File: src/rtl/vga_timing_gen.sv
// VGA timing generator: pixel-tick divider, h/v counters, sync generation and test-pattern RGB332 output.
// Optional border overlay is compiled in when the VGA_BORDER_EN macro is defined.
module vga_timing_gen #(
  parameter int H_ACTIVE = 640,
  parameter int H_FP     = 16,
  parameter int H_SYNC   = 96,
  parameter int H_BP     = 48,
  parameter int V_ACTIVE = 480,
  parameter int V_FP     = 10,
  parameter int V_SYNC   = 2,
  parameter int V_BP     = 33,
  parameter int CLK_DIV  = 4,
  parameter bit HS_POL   = 1'b0,
  parameter bit VS_POL   = 1'b0
) (
  input  logic        CLK_100MHz,
  input  logic        Reset_n,
  input  logic [1:0]  Mode,
  input  logic [7:0]  PixelIn,
  output logic        PixelReq,
  output logic [10:0] X,
  output logic [10:0] Y,
  output logic        Active,
  output logic        FrameStart,
  output logic        HSync,
  output logic        VSync,
  output logic [2:0]  Red,
  output logic [2:0]  Green,
  output logic [1:0]  Blue
);

  localparam int HTOT = H_ACTIVE + H_FP + H_SYNC + H_BP;
  localparam int VTOT = V_ACTIVE + V_FP + V_SYNC + V_BP;
  localparam int BAR_W = H_ACTIVE / 8;

  localparam logic [10:0] H_LAST   = 11'(HTOT - 1);
  localparam logic [10:0] V_LAST   = 11'(VTOT - 1);
  localparam logic [10:0] H_ACT    = 11'(H_ACTIVE);
  localparam logic [10:0] V_ACT    = 11'(V_ACTIVE);
  localparam logic [10:0] HS_START = 11'(H_ACTIVE + H_FP);
  localparam logic [10:0] HS_END   = 11'(H_ACTIVE + H_FP + H_SYNC - 1);
  localparam logic [10:0] VS_START = 11'(V_ACTIVE + V_FP);
  localparam logic [10:0] VS_END   = 11'(V_ACTIVE + V_FP + V_SYNC - 1);
  localparam logic [3:0]  DIV_LAST = 4'(CLK_DIV - 1);

  logic [3:0]  r_div;
  logic [10:0] r_hcnt;
  logic [10:0] r_vcnt;
  logic [10:0] r_x;
  logic [10:0] r_y;
  logic        r_active;
  logic        r_pixreq;
  logic        r_frame_start;
  logic [1:0]  r_mode;
  logic        r_hsync;
  logic        r_vsync;
  logic [7:0]  r_rgb;

  logic        w_tick;
  logic        w_h_wrap;
  logic        w_v_wrap;
  logic        w_active_now;
  logic        w_origin;
  logic [2:0]  w_bar_idx;
  logic [7:0]  w_bar_rgb;
  logic [7:0]  w_pixel;

  assign w_tick       = (r_div == DIV_LAST);
  assign w_h_wrap     = (r_hcnt == H_LAST);
  assign w_v_wrap     = (r_vcnt == V_LAST);
  assign w_active_now = (r_hcnt < H_ACT) && (r_vcnt < V_ACT);
  assign w_origin     = (r_hcnt == 11'd0) && (r_vcnt == 11'd0);

  always_ff @(posedge CLK_100MHz) begin
    if (!Reset_n) begin
      r_div <= 4'd0;
    end else if (w_tick) begin
      r_div <= 4'd0;
    end else begin
      r_div <= r_div + 4'd1;
    end
  end

  always_ff @(posedge CLK_100MHz) begin
    if (!Reset_n) begin
      r_hcnt <= 11'd0;
      r_vcnt <= 11'd0;
    end else if (w_tick) begin
      r_hcnt <= w_h_wrap ? 11'd0 : r_hcnt + 11'd1;
      if (w_h_wrap) begin
        r_vcnt <= w_v_wrap ? 11'd0 : r_vcnt + 11'd1;
      end
    end
  end

  // Request/response: PixelReq pulses for one clock on the tick that presents X/Y;
  // the caller holds PixelIn for that pixel so it is sampled on the following tick.
  always_ff @(posedge CLK_100MHz) begin
    if (!Reset_n) begin
      r_x           <= 11'd0;
      r_y           <= 11'd0;
      r_active      <= 1'b0;
      r_pixreq      <= 1'b0;
      r_frame_start <= 1'b0;
      r_mode        <= 2'd0;
    end else begin
      r_pixreq      <= w_tick && w_active_now;
      r_frame_start <= w_tick && w_origin;
      if (w_tick) begin
        r_x      <= r_hcnt;
        r_y      <= r_vcnt;
        r_active <= w_active_now;
        if (w_origin) begin
          r_mode <= Mode;
        end
      end
    end
  end

  always_comb begin
    w_bar_idx = 3'd0;
    for (int k = 1; k < 8; k++) begin
      if (r_x >= 11'(k * BAR_W)) begin
        w_bar_idx = 3'(k);
      end
    end
  end

  always_comb begin
    w_bar_rgb = 8'h00;
    case (w_bar_idx)
      3'd0:    w_bar_rgb = 8'hFF;
      3'd1:    w_bar_rgb = 8'hFC;
      3'd2:    w_bar_rgb = 8'h1F;
      3'd3:    w_bar_rgb = 8'h1C;
      3'd4:    w_bar_rgb = 8'hE3;
      3'd5:    w_bar_rgb = 8'hE0;
      3'd6:    w_bar_rgb = 8'h03;
      default: w_bar_rgb = 8'h00;
    endcase
  end

  // Pattern is evaluated on the previous tick's coordinates, one tick behind X/Y.
  always_comb begin
    w_pixel = 8'h00;
    case (r_mode)
      2'd0:    w_pixel = 8'h00;
      2'd1:    w_pixel = w_bar_rgb;
      2'd2:    w_pixel = (r_x[5] ^ r_y[5]) ? 8'hFF : 8'h00;
      default: w_pixel = PixelIn;
    endcase
`ifdef VGA_BORDER_EN
    if ((r_x == 11'd0) || (r_x == H_ACT - 11'd1) || (r_y == 11'd0) || (r_y == V_ACT - 11'd1)) begin
      w_pixel = 8'hFF;
    end
`endif
  end

  always_ff @(posedge CLK_100MHz) begin
    if (!Reset_n) begin
      r_hsync <= ~HS_POL;
      r_vsync <= ~VS_POL;
      r_rgb   <= 8'h00;
    end else if (w_tick) begin
      r_hsync <= ((r_x >= HS_START) && (r_x <= HS_END)) ? HS_POL : ~HS_POL;
      r_vsync <= ((r_y >= VS_START) && (r_y <= VS_END)) ? VS_POL : ~VS_POL;
      r_rgb   <= r_active ? w_pixel : 8'h00;
    end
  end

  assign PixelReq   = r_pixreq;
  assign X          = r_x;
  assign Y          = r_y;
  assign Active     = r_active;
  assign FrameStart = r_frame_start;
  assign HSync      = r_hsync;
  assign VSync      = r_vsync;
  assign Red        = r_rgb[7:5];
  assign Green      = r_rgb[4:2];
  assign Blue       = r_rgb[1:0];

endmodule

File: config.mk
export PLATFORM = ihp-sg13g2
export DESIGN_NAME = vga_timing_gen
export DESIGN_NICKNAME = d
export VERILOG_FILES = /design/src/rtl/vga_timing_gen.sv
export SDC_FILE = /design/constraint.sdc
export NUM_CORES = 1
export LEC_CHECK = 0
export ABC_AREA = 1
export ABC_CLOCK_PERIOD_IN_PS = 1400
export BUFFER_PORTS_ARGS = -buffer_cell sg13g2_buf_1
export CORE_ASPECT_RATIO = 0.9
export CORE_MARGIN = 24
export CORE_UTILIZATION = 45
export DETAILED_ROUTE_END_ITERATION = 10
export PLACE_DENSITY = 0.67
export SYNTH_ARGS = -nofsm -noshare
export SYNTH_HDL_FRONTEND = slang
export SYNTH_SLANG_ARGS = --single-unit
File: constraint.sdc
create_clock -name CLK_100MHz -period 1.4 [get_ports CLK_100MHz]
set_clock_uncertainty 0.2 [all_clocks]
set_input_delay 0.28 -clock CLK_100MHz [delete_from_list [all_inputs] [get_ports CLK_100MHz]]
set_output_delay 0.28 -clock CLK_100MHz [all_outputs]
set_load 0.01 [all_outputs]
==> Word-level counts from Yosys, hierarchy flattened <==
Cells that the tools add are included.
{ "op_classes": {"n_addsub": 3, "multipliers": 0, "n_div": 0, "magnitude_cmp": 13, "n_eq_ne": 11, "shift": 0, "muxes": 15, "bitwise": 2, "n_reduce_logical": 13} }
{ "op_table": {"columns": ["operator", "n"], "rows": [
  ["case mux 8 bit (7 select lines)", 1],
  ["greater-or-equal comparator 11 x 9 -> 1 bit (second input constant)", 4],
  ["case mux 8 bit (3 select lines)", 1],
  ["adder 11 x 1 -> 11 bit (second input constant)", 2],
  ["equality test 11 x 10 -> 1 bit (second input constant)", 2],
  ["greater-or-equal comparator 11 x 10 -> 1 bit (second input constant)", 2],
  ["greater-or-equal comparator 11 x 8 -> 1 bit (second input constant)", 2],
  ["zero test 11 bit", 2],
  ["two-way mux 11 bit", 2],
  ["two-way mux 3 bit", 6],
  ["two-way mux 8 bit", 2],
  ["greater-or-equal comparator 11 x 7 -> 1 bit (second input constant)", 1],
  ["<= comparator 11 x 10 -> 1 bit (second input constant)", 1],
  ["<= comparator 11 x 9 -> 1 bit (second input constant)", 1],
  ["< comparator 11 x 10 -> 1 bit (second input constant)", 1],
  ["< comparator 11 x 9 -> 1 bit (second input constant)", 1],
  ["equality test 3 bit (second input constant)", 3],
  ["equality test 3 x 2 -> 1 bit (second input constant)", 2],
  ["logical AND 1 bit", 6],
  ["adder 4 x 1 -> 4 bit (second input constant)", 1],
  ["equality test 4 x 2 -> 1 bit (second input constant)", 1],
  ["AND reduction 2 bit", 2],
  ["equality test 3 x 1 -> 1 bit (second input constant)", 1],
  ["zero test 3 bit", 1],
  ["other kinds (7)", 9]
]} }
{ "totals": {"regBits": 63, "latchBits": 0, "mem_bits_rw": 0, "rom_bits": 0, "wordCells": 69, "n_memories": 0} }

==> Longest topological paths before layout <==
Gate-level depths: netlist of the first run.
{ "depth": {"ltp_word": 12, "mapped_depth": 12, "depth_no_buf": 12} }

==> Least setup slack after synthesis of the first run <==
Ideal clock, no wire load.
{ "synth_timing": {"path_kind": "reg-to-reg", "start": "register r_div[0]", "end": "register r_hcnt[7]", "setup_time_ns": 0.125, "arrival_time_ns": 0.975, "required_ns": 1.075, "path_slack_ns": 0.100, "path_stages_with_launch": 10, "n_path_buf": 0, "path_cell_list": "dfrbpq_1 -> nand2_2 -> inv_4 -> nand2_2 -> nor2_2 -> nand3_1 -> nor3_2 -> nand2_2 -> nor3_1 -> nor3_2"} }
{ "synth_via": {"elab_chain_cells": 1} }
{ "synth_rtl": {"columns": ["element", "line", "rtl"], "rows": [
  ["from (decl)", "46", "logic [3:0] r_div;"],
  ["from (signal assigned)", "80", "r_div <= r_div + 4'd1;"],
  ["equality test 4 x 2 -> 1 bit", "68", "assign w_tick = (r_div == DIV_LAST);"],
  ["to (signal assigned)", "89", "r_hcnt <= w_h_wrap ? 11'd0 : r_hcnt + 11'd1;"],
  ["to (decl)", "47", "logic [10:0] r_hcnt;"]
]} }
No other way between the ends.
A chain may end at the register's enable or synchronous reset.

==> Worst setup path after layout of the first run <==
{ "layout_timing": {"start": "register r_div[1]", "end": "register r_hcnt[7]"} }
The elaborated chain is that of the path after synthesis.

==> metrics.csv, run 1 <==
metric;value;unit
max-fanout violation count;1;
share of post-route cells with drive strength above 1;0.121;
CP required;1.40;ns
core region area;12000;um2
Num CTS Buffers;17;
via count;2880;
worst reg2reg path startpoint;r_div[1]$_SDFF_PP0_;
die footprint;25500;um2
H-tree depth;4;
Final TNS setup;0;ns
Critical path origin;r_div[1]$_SDFF_PP0_;
Syn Area/Cell;15.2;um2
RSZ-0062 raised after global routing;yes;
WP data arrival;1.36;ns
drt pass-1 iters;4;
outcome;finished with violations;
total chip power;3940;uW
clock buffer depth;2;
maximum vdd drop;15.1;mV
final worst path period share;0.975;
total global routing overflow;0;
Slew headroom;0.920;
Slew Limit Fails;0;
Die X;166;um
Distinct cells, synth;25;
CTS tree;done;
Metal4 Track Usage GR;0.00158;
Final GP Congestion;0.497;
Vias per Instance;5.29;
fillers;653;
Clock Latency Late Sink;0.33;ns
sequential-to-total area share from yosys stat;0.552;
std cell rows;27;
initial core utilization;0.468;
initial antenna violation count;0;
hold wc startpoint;r_div[0]$_SDFF_PP0_;
Hold WC Path Type;flop to flop;
Netlist Area Pre-Place;5590;um2
Post-Synthesis Cells;368;
fmax;733;MHz
failing checks;max-fanout violations;
Top Ports;47;
Root Buffer;buf_4;
initial drt markers;167;
#FFs+latches synth;63;
vias in the first global route;2893;
CP Launch Type;flop;
global-route wire length before repair;17700;um
ANT nets after route;0;
largest net degree at the start of global routing;17;
Layout area overhead;31.6;%
GR Util Metal2;0.147;
Reg clk slew, reported paths;0.03;ns
Fin. Hold Viols;0;
worst hold slack;0.0617;ns
Tap Cells;0;
final net count;557;
Port Buffers;46;
Power Density;536;nW/um2
Routed Wire Length;11200;um
Leakage Power;0.319;uW
Residual DRC;0;
Max FO, Critical Path;5;
Die Ht;154;um
CP Class;flop to flop;
most frequent cell after synthesis;nand2_1;
Most Used Layer, Global Route;Metal2;
Worst R2R Setup Slack;0.04;ns
post-DR wirelength/cell;20.5;um
Final min period;1.36;ns
Top FF cell, synth;dfrbpq_1;
top cell type's share of synthesized area;0.552;
crit end category;flop;
Yosys top cell by area;dfrbpq_1;
Metal3 GRT Util;0.102;
GRT Total Usage;0.0616;
pre-CTS WS;-0.0197;ns
Max Cap Violations;0;
synth top area cells;dfrbpq_1 (55%), nand2_1 (8.8%), o21ai_1 (5.7%), nor2_1 (4.8%), inv_1 (4.8%);
most frequent cells after synthesis;nand2_1 (68), dfrbpq_1 (63), inv_1 (49);
clock sinks;63;
# diodes;0;
# setup viols final;0;
Ys Warns;1;
worst-margin pin slew;0.200;ns
Final HPWL DP;8880;um
Setup WS post-layout;0.0355;ns
==> state kept, by name, indices dropped and copies added (netlist names) <==
register,flops
X,11
VSync,1
r_rgb,8
r_hcnt,11
FrameStart,1
Y,11
HSync,1
r_vcnt,11
r_mode,2
PixelReq,1
r_div,4
Active,1
==> where the power goes <==
group,switching [uW],total [uW],internal (uW)
logic,82.2,132,49.5
clock network,491,1350,861
registers,7.37,2460,2450
total,580,3940,3360
==> critical path, cell delays in order, from the launching register on <==
cell and delay [ns]:
dfrbpq_2 0.19, nand2_2 0.06, inv_4 0.04, nand2_2 0.09, nor2_2 0.08, nand3_1 0.08, buf_4 0.10, nor3_2 0.11
nand2_2 0.11, nor2_2 0.09, nor2_2 0.05, nor3_2 0.06
==> cells in the final DEF, fill, tap and decap left out, types with 2 or more instances in the layout <==
cell type / n
buf_1: 81
tiehi: 63
nand2_1: 63
dfrbpq_1: 60
inv_1: 47
o21ai_1: 35
nor2_1: 31
nor3_1: 22
a21oi_1: 20
buf_8: 17
nand3_1: 13
nand4_1: 13
nor2_2: 10
buf_2: 9
nand2_2: 8
dlygate4sd3_1: 8
nor3_2: 7
xnor2_1: 6
buf_4: 5
inv_2: 4
dfrbpq_2: 3
nor2b_1: 3
nand2b_1: 3
nor4_1: 3
a21o_1: 2
a22oi_1: 2
==> worst paths after layout <==
check | end | cells after the start
worst max register to register | r_hcnt[7]$_SDFFE_PN0P_ | 11
worst max-delay path | r_hcnt[7]$_SDFFE_PN0P_ | 11
worst min-delay path | r_div[0]$_SDFF_PP0_ | 1
worst min register to register | r_div[0]$_SDFF_PP0_ | 1
==> cell type report <==
type	count	area [um2]	area share
Tie cell	63	457	0.0621
Sequential cell	63	3090	0.420
Inverter	51	290	0.0394
Clock buffer	17	392	0.0532
Timing Repair Buffer	103	882	0.120
Clock inverter	1	5.44	0.000739
Multi-Input combinational cell	246	2240	0.305
==> routing by layer <==
metal | vias to the layer above | wire length [um]
Metal5 | - | 0
Metal4 | 0 | 349
Metal3 | 76 | 5090
Metal2 | 1256 | 5720
Metal1 | 1548 | -
==> stage by stage <==
stage	cell area (um2)	utilization	std cells
2_1_floorplan	6040	-	430
3_3_place_gp	6660	0.557	508
3_5_place_dp	6660	0.557	508
4_1_cts	7220	0.604	538
5_1_grt	7360	0.616	544
6_report	7360	0.616	544
==> what timing repair did <==
item,in CTS,in global routing
gates resized for setup,0,23
setup buffers,4,6
pin swaps,0,6
hold endpoints to repair,8,0
hold buffers,8,0
setup endpoints to repair,5,27
==> logic make-up after synthesis <==
group,count (synthesis),synth area share
other,1,0.00130
XOR/XNOR,6,0.0156
buffers and inverters,58,0.0600
AND/OR/NAND/NOR,180,0.272
flip-flops,63,0.552
AO/OA/AOI/OAI,60,0.0992
No activity file was read; power rests on OpenSTA's default activity.
==> run 2, diff against run 1 <==
==> config.mk (replaced) <==
export PLATFORM = ihp-sg13g2
export DESIGN_NAME = vga_timing_gen
export DESIGN_NICKNAME = d
export VERILOG_FILES = /design/src/rtl/vga_timing_gen.sv
export SDC_FILE = /design/constraint.sdc
export NUM_CORES = 1
export LEC_CHECK = 0
export ABC_AREA = 0
export ABC_CLOCK_PERIOD_IN_PS = 1280
export BUFFER_PORTS_ARGS = -buffer_cell sg13g2_buf_1
export CORE_ASPECT_RATIO = 0.9
export CORE_MARGIN = 24
export CORE_UTILIZATION = 45
export DETAILED_ROUTE_END_ITERATION = 10
export PLACE_DENSITY = 0.66
export SYNTH_ARGS = -nofsm -noshare
export SYNTH_HDL_FRONTEND = slang
export SYNTH_SLANG_ARGS = --single-unit
==> constraint.sdc (replaced) <==
create_clock -name CLK_100MHz -period 1.28 [get_ports CLK_100MHz]
set_clock_uncertainty 0.2 [all_clocks]
set_input_delay 0.256 -clock CLK_100MHz [delete_from_list [all_inputs] [get_ports CLK_100MHz]]
set_output_delay 0.256 -clock CLK_100MHz [all_outputs]
set_load 0.01 [all_outputs]
==> metrics.csv, run 2 <==
metric;value;unit
failing checks;max-fanout violations, negative setup slack;
std cell rows;27;
initial antenna violation count;0;
Yosys top cell by area;dfrbpq_1;
maximum vdd drop;5.35;mV
Leakage Power;0.293;uW
worst reg2reg path startpoint;r_div[3]$_SDFF_PP0_;
fin area;8360;um2
crit end category;flop;
worst-margin pin slew;0.247;ns
global-route wire length before repair;19100;um
Routed Wire Length;12300;um
Layout area overhead;44.7;%
CTS tree;done;
Max FO, Critical Path;7;
Root Buffer;buf_4;
Setup WS post-layout;-0.105;ns
Port Buffers;46;
Die Ht;156;um
Residual DRC;0;
synth top area cells;dfrbpq_1 (53%), and2_1 (7.2%), mux2_1 (5.3%), nand2_1 (4.0%), xnor2_1 (4.0%);
Vias per Instance;5.22;
top cell type's share of synthesized area;0.534;
Worst path max stage delay;0.19;ns
pre-CTS WS;-0.139;ns
outcome;finished with violations;
clock sinks;63;
final worst path period share;1.08;
core region area;12100;um2
hold-critical path endpoint;PixelReq$_SDFF_PN0_;
initial core utilization;0.476;
Slew headroom;0.901;
Hold WC Path Type;input port to flop;
CP Class;flop to flop;
via count;2966;
most frequent cells after synthesis;dfrbpq_1 (63), and2_1 (46), nand2_1 (32);
Max Cap Violations;0;
most frequent cell after synthesis;dfrbpq_1;
placed inst area;7180;um2
max-fanout violation count;1;
R2R Path End;r_rgb[1]$_SDFFE_PN0P_;
vias in the first global route;3000;
Worst R2R Setup Slack;-0.10;ns
commonest non-fill, non-tap cell in the layout;buf_1;
# diodes;0;
CP Launch Type;flop;
clock buffer depth;2;
Tap Cells;0;
Worst R2R Path Depth;8;
RSZ-0062 raised after global routing;yes;
hold wc startpoint;Reset_n;
Final GP Congestion;0.504;
most numerous cell on the critical path;buf_1;
Reg clk slew, reported paths;0.03;ns
ANT nets after route;0;
Netlist Area Pre-Place;5780;um2
Slew Limit Fails;0;
initial drt markers;105;
Final min period;1.38;ns
Distinct cells, synth;31;
most frequent cells in the layout;buf_1 (139), tiehi (63), dfrbpq_1 (48);
total global routing overflow;0;
Top Ports;47;
Fin. Hold Viols;0;
CP required;1.28;ns
H-tree depth;4;
Post-Synthesis Cells;324;
Syn Area/Cell;17.8;um2
Die X;167;um
largest net degree at the start of global routing;17;
share of post-route cells with drive strength above 1;0.164;
die footprint;26100;um2
Final HPWL DP;9160;um
#FFs+latches synth;63;
WP data arrival;1.38;ns
sequential-to-total area share from yosys stat;0.534;
post-DR wirelength/cell;21.7;um
Top FF cell, synth;dfrbpq_1;
Hold Crit Depth;4;
Power Density;544;nW/um2
Clock Latency Late Sink;0.33;ns
fmax;722;MHz
fin util;0.688;
# setup viols final;24;
drt pass-1 iters;4;
GRT Total Usage;0.0651;
Num CTS Buffers;17;
crit path cell chain;nor2_2 > buf_1 > nand3_1 > buf_4 > buf_1 > and2_2 > a221oi_1 > a22oi_1;
CP max stage cell;dfrbpq_2;
Ys Warns;1;
fillers;575;
final net count;567;
[run 2: final cells by class]
type / instances / area (um2) / share of cell area
Inverter: 8 / 43.5 / 0.00521
Clock buffer: 31 / 494 / 0.0590
Sequential cell: 63 / 3110 / 0.372
Clock inverter: 1 / 5.44 / 0.000651
Tie cell: 63 / 457 / 0.0547
Timing Repair Buffer: 165 / 1590 / 0.190
Multi-Input combinational cell: 237 / 2670 / 0.319
[run 2: layer usage]
layer	wire length (um)	share of wire	vias to the layer above	global-route usage
Metal1	-	-	1598	-
Metal2	7050	0.57	1309	0.174
Metal3	4940	0.40	59	0.0957
Metal4	312	0.025	0	0.000348
Metal5	0	0	-	0
[run 2: what timing repair did]
item | in CTS | in global routing
gates cloned | 0 | 0
setup endpoints to repair | 23 | 48
hold endpoints to repair | 7 | 0
gates resized for setup | 17 | 44
pin swaps | 21 | 34
setup buffers | 9 | 21
hold buffers | 7 | 0
[run 2: critical path, delay by kind of cell, from the launching register on]
kind	cells	cell delay, ns
and+or+nand+nor	3	0.31
DFF	1	0.19
AOI/OAI and AO/OA	2	0.28
buffers and inverters	3	0.28
[run 2: worst max path at each step]
stage / from / endpoint / slack (ns)
CTS: r_hcnt[5]$_SDFFE_PN0P_ / r_vcnt[2]$_SDFFE_PN0P_ / -0.06
global route: r_hcnt[10]$_SDFFE_PN0P_ / r_vcnt[1]$_SDFFE_PN0P_ / -0.17
floorplan: r_hcnt[1]$_SDFFE_PN0P_ / r_vcnt[9]$_SDFFE_PN0P_ / -0.008
finish: r_div[3]$_SDFF_PP0_ / r_rgb[1]$_SDFFE_PN0P_ / -0.10
global placement: r_hcnt[10]$_SDFFE_PN0P_ / r_vcnt[8]$_SDFFE_PN0P_ / -0.15
detailed placement: r_hcnt[10]$_SDFFE_PN0P_ / r_vcnt[8]$_SDFFE_PN0P_ / -0.14
[run 2: cells by family after synthesis]
logic type / count (synthesis) / synth area share
other cells: 1 / 0.00126
buf+inv: 23 / 0.0267
flops: 63 / 0.534
mux: 17 / 0.0533
xor+xnor: 22 / 0.0552
simple gates: 153 / 0.252
compound gates: 45 / 0.0775
[run 2: stage by stage]
stage | power, uW | TNS, ns | hold WS (ns) | std cells
final | 4550 | -1.01 | 0.0343 | 568
after global placement | 2850 | -0.535 | 0.0715 | 502
after global routing | 4700 | -3.58 | 0.0146 | 568
after floorplan | 2790 | -0.00786 | 0.0847 | 386
after CTS | 4530 | -0.491 | 0.0129 | 550
after detailed placement | 2850 | -1.18 | 0.0771 | 502
[run 2: report_power, final]
group | internal, uW | total, uW | switching, uW
Combinational | 111 | 211 | 99.6
Sequential | 2680 | 2680 | 7.99
Clock | 1070 | 1660 | 591
Total | 3850 | 4550 | 698
==> run 3, diff against run 2 <==
--- a/config.mk
+++ b/config.mk
@@ -13,6 +13,7 @@
 export CORE_UTILIZATION = 45
 export DETAILED_ROUTE_END_ITERATION = 10
 export PLACE_DENSITY = 0.66
+export SKIP_LAST_GASP = 1
 export SYNTH_ARGS = -nofsm -noshare
 export SYNTH_HDL_FRONTEND = slang
 export SYNTH_SLANG_ARGS = --single-unit
==> metrics.csv, run 3 (synthesized netlist as in run 2, its figures left out) <==
metric;value;unit
outcome;finished with violations;
failing checks;max-fanout violations, negative setup slack;
crit end category;flop;
via count;2971;
Hold WC Path Type;input port to flop;
ANT nets after route;0;
Clock Latency Late Sink;0.33;ns
Die X;167;um
drt pass-1 iters;4;
commonest non-fill, non-tap cell in the layout;buf_1;
fmax;729;MHz
Fin. Hold Viols;0;
fillers;577;
Tap Cells;0;
Routed Wire Length;12300;um
most frequent cells in the layout;buf_1 (140), tiehi (63), dfrbpq_1 (48);
placed inst area;7180;um2
worst reg2reg path startpoint;r_hcnt[10]$_SDFFE_PN0P_;
Max Cap Violations;0;
total chip power;4550;uW
fin util;0.687;
core region area;12100;um2
fin area;8340;um2
worst-margin pin slew;0.247;ns
non-filler cells, final;568;
Num CTS Buffers;17;
Hold Crit Depth;4;
Die Ht;156;um
CP max stage cell;nor4_2;
share of post-route cells with drive strength above 1;0.162;
vias in the first global route;2996;
# setup viols final;20;
global-route wire length before repair;19100;um
Final HPWL DP;9160;um
Slew headroom;0.902;
std cell rows;27;
hold-critical path endpoint;r_rgb[7]$_SDFFE_PN0P_;
Slew Limit Fails;0;
Vias per Instance;5.23;
CP required;1.30;ns
die footprint;26100;um2
hold wc startpoint;PixelIn[7];
register area;3110;um2
initial core utilization;0.476;
crit path cell chain;nor4_2 > nand4_1 > buf_2 > buf_1 > nor3_2 > xor2_1 > and2_1;
clock sinks;63;
CP Class;flop to flop;
max-fanout violation count;1;
largest net degree at the start of global routing;17;
RSZ-0062 raised after global routing;yes;
Worst R2R Path Depth;7;
Port Buffers;46;
Final min period;1.37;ns
Leakage Power;0.294;uW
Final GP Congestion;0.504;
CTS tree;done;
CP Launch Type;flop;
Max FO, Critical Path;4;
Layout area overhead;44.2;%
total global routing overflow;0;
final worst path period share;1.07;
post-DR wirelength/cell;21.7;um
initial drt markers;121;
Reg clk slew, reported paths;0.03;ns
final net count;567;
initial antenna violation count;0;
Worst R2R Setup Slack;-0.09;ns
Top Ports;47;
Residual DRC;0;
# diodes;0;
GRT Total Usage;0.0651;
H-tree depth;4;
Power Density;545;nW/um2
CP bufs+invs;2;
Cells after DPL;502;
Setup WS post-layout;-0.0917;ns
R2R Path End;r_vcnt[6]$_SDFFE_PN0P_;
Multi-input gate area;2670;um2
WP data arrival;1.39;ns
Worst path max stage delay;0.19;ns
critical path's top delay family;simple AND/OR/NAND/NOR gates;
maximum vdd drop;6.90;mV
Root Buffer;buf_4;
clock buffer depth;2;
==> run 3: cell types whose count changed in the layout (fill, tap and decap cells not counted) <==
cell    change
buf_8       +1
buf_2       -1
buf_16      -1
buf_1       +1
==> run 3: power by group <==
group,switching (uW),internal (uW)
registers,7.97,2680
clock network,592,1070
logic,99.0,108
==> run 3: final cells by class <==
type                            count  area share
Multi-Input combinational cell    237       0.320
Clock buffer                       31      0.0592
Inverter                            8     0.00522
Clock inverter                      1    0.000653
Sequential cell                    63       0.373
Timing Repair Buffer              165       0.187
Tie cell                           63      0.0548
==> run 3: per-layer routing <==
layer	up-vias	track usage	routed length (um)
Metal5	-	0	0
Metal4	2	0.000348	367
Metal3	71	0.0954	4910
Metal2	1299	0.175	7030
Metal1	1599	-	-
==> run 3: worst max-delay path by stage <==
stage	end	start	slack [ns]	cells after the start
2_1_floorplan	r_vcnt[9]$_SDFFE_PN0P_	r_hcnt[1]$_SDFFE_PN0P_	-0.008	5
3_3_place_gp	r_vcnt[8]$_SDFFE_PN0P_	r_hcnt[10]$_SDFFE_PN0P_	-0.15	6
3_5_place_dp	r_vcnt[8]$_SDFFE_PN0P_	r_hcnt[10]$_SDFFE_PN0P_	-0.14	6
4_1_cts	r_vcnt[2]$_SDFFE_PN0P_	r_hcnt[5]$_SDFFE_PN0P_	-0.06	7
5_1_grt	r_vcnt[1]$_SDFFE_PN0P_	r_hcnt[10]$_SDFFE_PN0P_	-0.17	7
6_report	r_vcnt[6]$_SDFFE_PN0P_	r_hcnt[10]$_SDFFE_PN0P_	-0.09	7
==> run 3: repair_timing <==
action                     CTS  global route
pin swaps                   18            32
hold buffers                 7             0
setup buffers                9            21
gates resized for setup     17            42
gates cloned                 0             0
hold endpoints to repair     7             0
setup endpoints to repair   23            48
==> run 3: worst reg2reg max path, delay by kind of cell, from the launching register on <==
kind | cells | stage delay (ns)
xor+xnor | 1 | 0.11
buf+inv | 2 | 0.22
flops | 1 | 0.18
simple gates | 4 | 0.53
==> run 3: metrics by stage <==
| stage | setup WS [ns] | hold slack [ns] | TNS [ns] |
|---|---|---|---|
| after floorplan | -0.00786 | 0.0847 | -0.00786 |
| after global placement | -0.150 | 0.0715 | -0.535 |
| after detailed placement | -0.139 | 0.0771 | -1.18 |
| after CTS | -0.0629 | 0.0129 | -0.515 |
| after global routing | -0.166 | 0.0146 | -3.65 |
| final | -0.0917 | 0.0301 | -0.914 |
